**src/rtl/levenshtein_pkg.sv**
```systemverilog
// levenshtein_pkg
//   Shared definitions for the accelerator's serial-SRAM path. It holds the
//   SPI opcodes of the 23LC1024-class SRAM, the "no device" chip-select code,
//   the responder FSM state type and a helper that builds the 40-bit SPI
//   frame {cmd, addr[23:0], data}.
package levenshtein_pkg;

  localparam int WB_DATA_WIDTH = 8;
  localparam int SPI_ADDR_BITS = 24;
  localparam int FRAME_BITS    = 40;

  localparam logic [7:0] SPI_CMD_READ  = 8'h03;
  localparam logic [7:0] SPI_CMD_WRITE = 8'h02;

  localparam logic [1:0] SRAM_CFG_NONE = 2'd3;

  typedef enum logic [1:0] {
    ST_IDLE  = 2'd0,
    ST_SHIFT = 2'd1,
    ST_DONE  = 2'd2
  } state_e;

  // Reads shift out a dummy zero byte while the SRAM returns its data byte.
  function automatic logic [FRAME_BITS-1:0] spi_frame(
    input logic                     we,
    input logic [SPI_ADDR_BITS-1:0] adr,
    input logic [WB_DATA_WIDTH-1:0] wdat
  );
    logic [7:0]               cmd;
    logic [WB_DATA_WIDTH-1:0] payload;
    cmd     = we ? SPI_CMD_WRITE : SPI_CMD_READ;
    payload = we ? wdat : '0;
    return {cmd, adr, payload};
  endfunction

endpackage

```
**src/rtl/spi_sram_responder_shift_engine.sv**
```systemverilog
// spi_shift_engine
//   Serialises one 40-bit SPI mode-0 frame, MSB first, at clk_i/2.
//   Each bit takes two clk_i cycles: phase 0 drives sck low with the bit on
//   mosi, phase 1 drives sck high; at the end of phase 1 the shift register
//   advances and miso is captured (the SRAM changes miso on the falling edge,
//   so it is stable for the whole high phase).
//
// Ports
//   clk_i, rst_ni  clock, synchronous active-low reset (control only)
//   i_start        1-cycle pulse: load i_frame and begin shifting
//   i_frame        40-bit frame to transmit
//   o_busy         high from the cycle after i_start until the frame ends
//   o_done         high during the final sck-high cycle of the frame;
//                  o_rx_byte is valid in that same cycle
//   o_sck, o_mosi  registered SPI clock and data out
//   i_miso         serial data in
//   o_rx_byte      last 8 bits received, including the bit sampled this cycle
module spi_shift_engine
  import levenshtein_pkg::*;
(
  input  logic                  clk_i,
  input  logic                  rst_ni,
  input  logic                  i_start,
  input  logic [FRAME_BITS-1:0] i_frame,
  output logic                  o_busy,
  output logic                  o_done,
  output logic                  o_sck,
  output logic                  o_mosi,
  input  logic                  i_miso,
  output logic [7:0]            o_rx_byte
);

  logic                  r_busy;
  logic                  r_phase;
  logic [5:0]            r_bit;
  logic                  r_sck;
  logic                  r_mosi;
  logic [FRAME_BITS-1:0] r_shreg;
  // Only seven bits of history are kept: the eighth received bit is the
  // live miso value in the final cycle, so the byte can be handed to the
  // parent in the same cycle the frame ends.
  logic [6:0]            r_rx_hist;
  logic                  w_last;

  assign w_last = r_busy & r_phase & (r_bit == 6'(FRAME_BITS - 1));

  always_ff @(posedge clk_i) begin
    if (!rst_ni) begin
      r_busy  <= 1'b0;
      r_phase <= 1'b0;
      r_bit   <= '0;
      r_sck   <= 1'b0;
      r_mosi  <= 1'b0;
    end else if (i_start) begin
      r_busy  <= 1'b1;
      r_phase <= 1'b0;
      r_bit   <= '0;
      r_sck   <= 1'b0;
      r_mosi  <= i_frame[FRAME_BITS-1];
    end else if (r_busy) begin
      if (!r_phase) begin
        r_phase <= 1'b1;
        r_sck   <= 1'b1;
        r_mosi  <= r_shreg[FRAME_BITS-1];
      end else begin
        r_phase <= 1'b0;
        r_sck   <= 1'b0;
        if (w_last) begin
          r_busy <= 1'b0;
          r_bit  <= '0;
          r_mosi <= 1'b0;
        end else begin
          r_bit  <= r_bit + 6'd1;
          // Next bit is the one that moves into the MSB at this edge.
          r_mosi <= r_shreg[FRAME_BITS-2];
        end
      end
    end
  end

  always_ff @(posedge clk_i) begin
    if (i_start) begin
      r_shreg <= i_frame;
    end else if (r_busy && r_phase) begin
      r_shreg   <= {r_shreg[FRAME_BITS-2:0], 1'b0};
      r_rx_hist <= {r_rx_hist[5:0], i_miso};
    end
  end

  assign o_busy    = r_busy;
  assign o_done    = w_last;
  assign o_sck     = r_sck;
  assign o_mosi    = r_mosi;
  assign o_rx_byte = {r_rx_hist, i_miso};

endmodule

```
**src/rtl/spi_sram_responder.sv**
```systemverilog
// spi_sram_responder
//   Wishbone byte slave that turns every access into one single-byte SPI
//   transaction on an external 23LC1024-class serial SRAM (SPI mode 0).
//   sram_config_i picks which chip select is driven; code 3 means no device
//   is fitted and the access is answered with a 1-cycle error.
//
//   Timeline for an accepted request sampled at edge E:
//     E      : request latched, frame built, engine start pulse registered
//     E+1    : chip select falls, first sck-low phase
//     E+81   : frame ends, chip select rises, ack registered
//     E+82   : back in IDLE, next request may be sampled
//
// Ports
//   clk_i, rst_ni      clock, synchronous active-low reset
//   wbs_cyc_i/stb_i    Wishbone cycle / strobe
//   wbs_adr_i          byte address (zero-extended/truncated to 24 bits)
//   wbs_we_i           write enable
//   wbs_dat_i          write data
//   wbs_ack_o          1-cycle acknowledge
//   wbs_err_o          1-cycle error (no device selected)
//   wbs_rty_o          tied low
//   wbs_dat_o          read data, valid while ack is high
//   sram_config_i      chip select index 0..2, 3 = none
//   spi_sck_o          SPI clock (clk_i/2 while a frame is active)
//   spi_mosi_o         SPI data out, MSB first
//   spi_miso_i         SPI data in
//   spi_cs_n_o         active-low chip selects
module spi_sram_responder
  import levenshtein_pkg::*;
#(
  parameter int ADDR_WIDTH = 24,
  parameter int NUM_CS     = 3
) (
  input  logic                     clk_i,
  input  logic                     rst_ni,
  input  logic                     wbs_cyc_i,
  input  logic                     wbs_stb_i,
  input  logic [ADDR_WIDTH-1:0]    wbs_adr_i,
  input  logic                     wbs_we_i,
  input  logic [WB_DATA_WIDTH-1:0] wbs_dat_i,
  output logic                     wbs_ack_o,
  output logic                     wbs_err_o,
  output logic                     wbs_rty_o,
  output logic [WB_DATA_WIDTH-1:0] wbs_dat_o,
  input  logic [1:0]               sram_config_i,
  output logic                     spi_sck_o,
  output logic                     spi_mosi_o,
  input  logic                     spi_miso_i,
  output logic [NUM_CS-1:0]        spi_cs_n_o
);

  state_e                   r_state;
  logic                     r_start;
  logic                     r_abort;
  logic                     r_ack;
  logic                     r_err;
  logic [WB_DATA_WIDTH-1:0] r_dat;
  logic [NUM_CS-1:0]        r_cs_n;
  logic                     r_we;
  logic [1:0]               r_cs_idx;
  logic [FRAME_BITS-1:0]    r_frame;

  logic [SPI_ADDR_BITS-1:0] w_adr24;
  logic                     w_req;
  logic                     w_accept;
  logic                     w_reject;
  logic [NUM_CS-1:0]        w_cs_n_sel;
  logic                     w_eng_busy;
  logic                     w_eng_done;
  logic [7:0]               w_rx_byte;

  // The SRAM always takes a 24-bit address regardless of bus width.
  generate
    if (ADDR_WIDTH >= SPI_ADDR_BITS) begin : g_adr_trunc
      assign w_adr24 = wbs_adr_i[SPI_ADDR_BITS-1:0];
    end else begin : g_adr_ext
      assign w_adr24 = {{(SPI_ADDR_BITS-ADDR_WIDTH){1'b0}}, wbs_adr_i};
    end
  endgenerate

  // The !ack/!err terms stop a master that still holds stb during its own
  // response cycle from being seen as a second request.
  assign w_req    = wbs_cyc_i & wbs_stb_i & ~r_ack & ~r_err;
  assign w_accept = (r_state == ST_IDLE) & w_req & (sram_config_i != SRAM_CFG_NONE);
  assign w_reject = (r_state == ST_IDLE) & w_req & (sram_config_i == SRAM_CFG_NONE);

  always_comb begin
    w_cs_n_sel = '1;
    for (int i = 0; i < NUM_CS; i++) begin
      if (r_cs_idx == 2'(i)) begin
        w_cs_n_sel[i] = 1'b0;
      end
    end
  end

  // Request attributes are frozen at acceptance so later bus or config
  // changes cannot disturb a frame in flight.
  always_ff @(posedge clk_i) begin
    if (w_accept) begin
      r_frame  <= spi_frame(wbs_we_i, w_adr24, wbs_dat_i);
      r_we     <= wbs_we_i;
      r_cs_idx <= sram_config_i;
    end
  end

  always_ff @(posedge clk_i) begin
    if (!rst_ni) begin
      r_state <= ST_IDLE;
      r_start <= 1'b0;
      r_abort <= 1'b0;
      r_ack   <= 1'b0;
      r_err   <= 1'b0;
      r_dat   <= '0;
      r_cs_n  <= '1;
    end else begin
      r_ack   <= 1'b0;
      r_err   <= 1'b0;
      r_start <= 1'b0;
      case (r_state)
        ST_IDLE: begin
          if (w_reject) begin
            r_err <= 1'b1;
          end else if (w_accept) begin
            r_start <= 1'b1;
            r_abort <= 1'b0;
            r_state <= ST_SHIFT;
          end
        end
        ST_SHIFT: begin
          // Chip select drops together with the engine's first sck-low phase.
          if (r_start) begin
            r_cs_n <= w_cs_n_sel;
          end
          // A master that walks away mid-frame still gets a complete SPI
          // frame (keeps the SRAM in sync) but no response.
          if (!wbs_cyc_i && (r_start || w_eng_busy)) begin
            r_abort <= 1'b1;
          end
          if (w_eng_done) begin
            r_cs_n  <= '1;
            r_state <= ST_DONE;
            if (!r_abort && wbs_cyc_i) begin
              r_ack <= 1'b1;
              if (!r_we) begin
                r_dat <= w_rx_byte;
              end
            end
          end
        end
        ST_DONE: begin
          r_state <= ST_IDLE;
        end
        default: begin
          r_state <= ST_IDLE;
        end
      endcase
    end
  end

  spi_shift_engine u_engine (
    .clk_i     (clk_i),
    .rst_ni    (rst_ni),
    .i_start   (r_start),
    .i_frame   (r_frame),
    .o_busy    (w_eng_busy),
    .o_done    (w_eng_done),
    .o_sck     (spi_sck_o),
    .o_mosi    (spi_mosi_o),
    .i_miso    (spi_miso_i),
    .o_rx_byte (w_rx_byte)
  );

  assign wbs_ack_o  = r_ack;
  assign wbs_err_o  = r_err;
  assign wbs_rty_o  = 1'b0;
  assign wbs_dat_o  = r_dat;
  assign spi_cs_n_o = r_cs_n;

endmodule

```
**config.mk**
```make
export PLATFORM = ihp-sg13g2
export DESIGN_NAME = spi_sram_responder
export DESIGN_NICKNAME = d
export VERILOG_FILES = /design/src/rtl/levenshtein_pkg.sv /design/src/rtl/spi_sram_responder_shift_engine.sv /design/src/rtl/spi_sram_responder.sv
export SDC_FILE = /design/constraint.sdc
export NUM_CORES = 1
export LEC_CHECK = 0
export ABC_AREA = 1
export BUFFER_PORTS_ARGS = -buffer_cell sg13g2_buf_4
export CORE_ASPECT_RATIO = 1.2
export CORE_MARGIN = 30
export CORE_UTILIZATION = 61
export DETAILED_ROUTE_END_ITERATION = 10
export PLACE_DENSITY = 0.88
export SYNTH_ARGS = -nofsm -noshare
export SYNTH_HDL_FRONTEND = slang
export SYNTH_HIERARCHICAL = 1
export SYNTH_SLANG_ARGS = --single-unit
```
**constraint.sdc**
```tcl
create_clock -name clk_i -period 2 [get_ports clk_i]
set_input_delay 0.2 -clock clk_i [delete_from_list [all_inputs] [get_ports clk_i]]
set_output_delay 0.2 -clock clk_i [all_outputs]
set_load 0.02 [all_outputs]
```
# Word-level counts from Yosys, hierarchy flattened
# Cells that the tools add are included.
[classes] reduce_logical=22 eq_ne=10 n_mux=29 n_lt_le_gt_ge=0 addsub=1 n_mul=0 bitwise=14 div=0 n_shift=0
[ops] cell="$mux W40" n=2
[ops] cell="$mux W1" n=19
[ops] cell="$and A1 B1 Y1" n=8
[ops] cell="$ne A2 B2 Y1 const B" n=4
[ops] cell="$reduce_and A2 Y1" n=4
[ops] cell="$reduce_and A4 Y1" n=2
[ops] cell="$reduce_bool A2 Y1" n=4
[ops] cell="$add A6 B1 Y6 const B" n=1
[ops] cell="$eq A6 B6 Y1 const B" n=1
[ops] cell="$mux W2" n=3
[ops] cell="$mux W3" n=2
[ops] cell="$mux W6" n=1
[ops] cell="$not A1 Y1" n=6
[ops] cell="$reduce_and A3 Y1" n=2
[ops] cell="$eq A2 B1 Y1 const B" n=2
[ops] cell="$eq A2 B2 Y1 const B" n=2
[ops] cell="$logic_not A2 Y1" n=2
[ops] cell="$pmux W2 S2" n=1
[ops] cell="$logic_and A1 B1 Y1" n=3
[ops] cell="$reduce_or A3 Y1" n=1
[ops] cell="$logic_not A1 Y1" n=2
[ops] cell="$ne A2 B1 Y1 const B" n=1
[ops] cell="$pmux W1 S2" n=1
[ops] cell="$reduce_or A2 Y1" n=1
[ops] cell="$logic_or A1 B1 Y1" n=1
[word_totals] input_bits=40 latchBits=0 output_inout_bits=16 mem_count=0 rom_bits=0 ramBits=0 register_bits=116 elab_cells=93

# Logic depth before layout (Yosys ltp)
[depth] depth_word=8 ltp_mapped=10 depth_no_buf=10

# Modules after synthesis
# Netlist, hierarchy kept.
[by_module_without_submodules] module="spi_shift_engine" seq_area_each_um2=2743.4 instances=1 area_each_um2=4625.9 cells_each=272
[by_module_without_submodules] module="spi_sram_responder" seq_area_each_um2=2596.4 instances=1 area_each_um2=4026.2 cells_each=237

# Least setup slack after synthesis
# Ideal clock, no wire load.
[synth_path] path_type="reg-to-reg" from="register u_engine/o_sck (netlist name)" to="register r_dat[1] (netlist: wbs_dat_o[1])" path_slack_ps=853 required_ps=1874 t_arrival_ps=1021 period_less_slack_ps=1147 setup_ps=126 n_path_buf=0 stages_incl_launch_ff=10 cell_sequence="dfrbpq_1 > nand2_2 > nor2_1 > nand2_1 > inv_1 > inv_1 > nor2_2 > nand2_2 > nand2_1 > a21oi_1"
[synth_rtl] element="to (signal assigned)" line_no="spi_sram_responder.sv:145" source="r_dat <= w_rx_byte;"
[synth_rtl] element="to (decl)" line_no="spi_sram_responder.sv:57" source="logic [WB_DATA_WIDTH-1:0] r_dat;"

# Worst setup path in the final report
[layout_path] from="register r_state[1]" to="register r_frame[28]"
[layout_via] elab_chain_len=3
[layout_rtl] element="from (decl)" line_no="spi_sram_responder.sv:52" source="state_e r_state;"
[layout_rtl] element="from (signal assigned)" line_no="spi_sram_responder.sv:108" source="r_state <= ST_IDLE;"
[layout_rtl] element="from (signal assigned)" line_no="spi_sram_responder.sv:126" source="r_state <= ST_SHIFT;"
[layout_rtl] element="from (signal assigned)" line_no="spi_sram_responder.sv:141" source="r_state <= ST_DONE;"
[layout_rtl] element="$logic_not A2 Y1" line_no="spi_sram_responder.sv:84" source="assign w_accept = (r_state == ST_IDLE) & w_req & (sram_config_i != SRAM_CFG_NONE);"
[layout_rtl] element="$and A1 B1 Y1 (2 in series)" line_no="spi_sram_responder.sv:84"
[layout_rtl] element="to (signal assigned)" line_no="spi_sram_responder.sv:100" source="r_frame <= spi_frame(wbs_we_i, w_adr24, wbs_dat_i);"
[layout_rtl] element="to (decl)" line_no="spi_sram_responder.sv:61" source="logic [FRAME_BITS-1:0] r_frame;"
# No other way between the ends.
# A chain may end at the register's enable or synchronous reset.

==> summary.md <==
| Metric | Value |
|---|---|
| Sequential cell area fraction in the yosys report | 0.617 |
| Total area of multi-input combinational cells | 2610 sq um |
| Unrepaired setup endpoints after global routing | no |
| Pin count of the biggest net entering global routing | 17 |
| Number of pins exceeding their max-slew limit in the final report | 0 |
| Least-Margin Pin Slew | roughly 0.26 ns |
| Max-cap violations | 0 |
| Clock transition time at the flip-flop clock pins of the worst setup and hold paths | 0.04 ns |
| Minimum setup slack in the final design | about 0.63 ns |
| Clock buffer count from CTS | 17 |
| Ranking of synthesized cells by instance count | 131 x nand2_1, 109 x dfrbpq_1, 67 x inv_1 |
| Count of boundary I/O pins | 56 |
| Number of tapcells | 0 |
| Die area | between 30,000 and 40,000 sq um |
| Final period demand of the worst path | 1.37 ns |
| CTS root buf | buf_4 |
| Flip-flop and latch area | approximately 5300 sq um |
| Maximum fanout encountered on the critical timing path | 8 |
| Number of detailed-route iterations in the first pass | 4 |
| Hold violation total from the final report | 0 |
| Most common flop cell mapped by yosys | dfrbpq_1 |
| Worst vdd ir | 7.62 mV |
| Deepest level of the CTS H-tree | 4 |
| Sinks on the clock net | around 110 |
| Setup slack at placement | 0.594 ns |
| Instance count of the mapped netlist | 509 |
| Total number of yosys warnings | 4 |
| Type of the most critical hold path | input pin to flip-flop |
| Required time worst endpoint | 2.20 ns |
| GR Overflow Total | 0 |
| Max-slew headroom | 0.898 |
| Residual DRC | 0 |
| Classification of the worst setup path | flip-flop to flip-flop |
| Proportion of netlist area held by the largest area contributor | 0.617 |
| Total via count after detailed routing | 3,612 |
| Maximum buffer depth of the clock tree | 2 |
| # fillers | between 600 and 700 |
| Critical path launch point type | flip-flop |
| First-pass GRT wire length | about 23 mm |
| Hold Buf Count CTS | 0 |
| Clock tree from TritonCTS | built |
| Leading cell type by number of instances after synthesis | nand2_1 |
| Wire length reported by the detailed router | 13.8 mm |
| Synth area leaders | dfrbpq_1 62%, nand2_1 11%, o21ai_1 5.3%, inv_1 4.2%, nand3_1 3.0% |
| F_max | 727 MHz |
| Violated checks | fanout limit |
| Synth area leader | dfrbpq_1 |
| Metal4 wire length | around 330 um |
| Total routing usage reported by global routing | 0.0607 |
| Post-route setup TNS | 0 ns |
| Vias per inst | 5.09 |
| Data arrival time of the critical path | around 1.6 ns |
| Drt first-iter violations | around 170 |
| Setup Skew | 0.00254 ns |
| Count of buffers inserted at the top-level ports | 54 |
| Core Rows | 34 |
| Synth-to-Final Area Change | 23.2% |
| Utilization after layout | 0.765 |
| Metal3 wire length | 5.81 mm |
| Number of max-fanout violations in the final report | 1 |
| Initial antenna violation count | 0 |
| Critical Path End Type | flip-flop |
| Detailed placer's ending HPWL | about 11 mm |
| Final setup violation count | 0 |
| N_diodes | 0 |
| Portion of the clock cycle consumed by the worst path in the final layout | 0.687 |
| Post-CTS Setup Bufs | 0 |
| Starting density of the core | 0.621 |
| Clock network latency to the later pin of the worst-skew pair | between 0.3 and 0.4 ns |
| Flip-flop and latch count after synthesis | 109 |
| Cell area after synthesis | 8650 sq um |
| Placed cell area | ~10,000 sq um |
| Core box area | 13,900 sq um |
| Placer's final routability congestion estimate | between 0.5 and 0.6 |
| Run status | complete, but fails checks |
| Net count of the finished layout | 748 |
| Final Cell Area | 10,700 sq um |
| Fraction of final layout cells with drive strength greater than 1 | 0.121 |
| Post-detailed-route wirelength per cell | between 15 and 20 um |
| Die boundary height | 190 um |
| Metal2 WL | ~7.6 mm |
| Post-CTS resize count | 0 |
| Post-route antenna net violation count | 0 |
| Die extent in x | 169 um |
| Number of global-route vias before repair | 3,698 |
| Leakage | 267 nW |
| Power density normalized to cell area | 471 nW/um^2 |
| Count of distinct cell types in the synthesized netlist | 26 |
| Mean cell area of the mapped netlist | 17.0 sq um |
==> where the power goes <==
group / switching, W / internal (W)
clock network: 0.000486 / 0.000608
registers: 0.000138 / 0.00343
logic: 0.000197 / 0.000168
total: 0.000821 / 0.00421
==> critical path: stages, from the launching register on <==
cell and delay (ns):
dfrbpq_1 0.19, inv_1 0.05, nand2_1 0.06, nor2_2 0.06
nand3_1 0.23, buf_1 0.20, buf_1 0.17, buf_1 0.17
o21ai_1 0.12
==> cells by family after synthesis <==
logic type | share of synthesized area
buf+inv | 0.0782
other cells | 0.00252
mux | 0.0105
simple gates | 0.188
compound gates | 0.103
flops | 0.617
==> path summary, 6_finish.rpt <==
check	cells after the start	slack, ns	to	startpoint
setup reg to reg	8	0.63	r_frame[28]	r_state[1]
hold / removal	3	0.02	r_frame[3]	wbs_dat_i[3]
setup / recovery	8	0.63	r_frame[28]	r_state[1]
hold reg to reg	1	0.29	wbs_ack_o	r_abort
==> state kept, by name, summed over array words and instances (netlist names) <==
signal              cells
r_state                 2
u_engine/r_bit          6
wbs_err_o               1
u_engine/o_sck          1
r_cs_idx                2
u_engine/o_busy         1
r_we                    1
spi_cs_n_o              3
r_frame                33
wbs_ack_o               1
u_engine/o_mosi         1
u_engine/r_rx_hist      7
u_engine/r_shreg       40
r_abort                 1
wbs_dat_o               8
r_start                 1
==> layout make-up <==
type,instances,area share
tie cells,118,0.0803
multi-input cells,304,0.245
inverters,70,0.0369
clock inverters,3,0.00153
flip-flops and latches,109,0.501
repair buffers,88,0.0984
clock buffers,17,0.0368
==> metrics by stage <==
| stage | power (W) | hold WS [ns] | instances |
|---|---|---|---|
| floorplan | 0.00380 | 0.263 | 624 |
| global placement | 0.00391 | 0.279 | 687 |
| detailed placement | 0.00395 | 0.279 | 687 |
| CTS | 0.00504 | 0.00763 | 707 |
| global route | 0.00521 | 0.00416 | 709 |
| finish | 0.00503 | 0.0242 | 709 |
==> layout by cell type (no fill, tap or decap), drive strengths merged, types with 3 or more instances in the layout <==
cell / n
nand2: 134
a21oi: 20
mux2: 5
buf: 103
nor2: 23
tielo: 8
o21ai: 51
a22oi: 23
tiehi: 110
nor3: 10
dfrbpq: 109
nand3: 29
nand2b: 3
nor2b: 4
inv: 73
==> metal layers <==
layer	global-route usage	part of all wire	up-vias
Metal2	0.158	0.55	1561
Metal5	0	0	-
Metal4	0.00139	0.024	0
Metal1	-	-	1997
Metal3	0.0910	0.42	54
No activity file was read; power rests on OpenSTA's default activity.
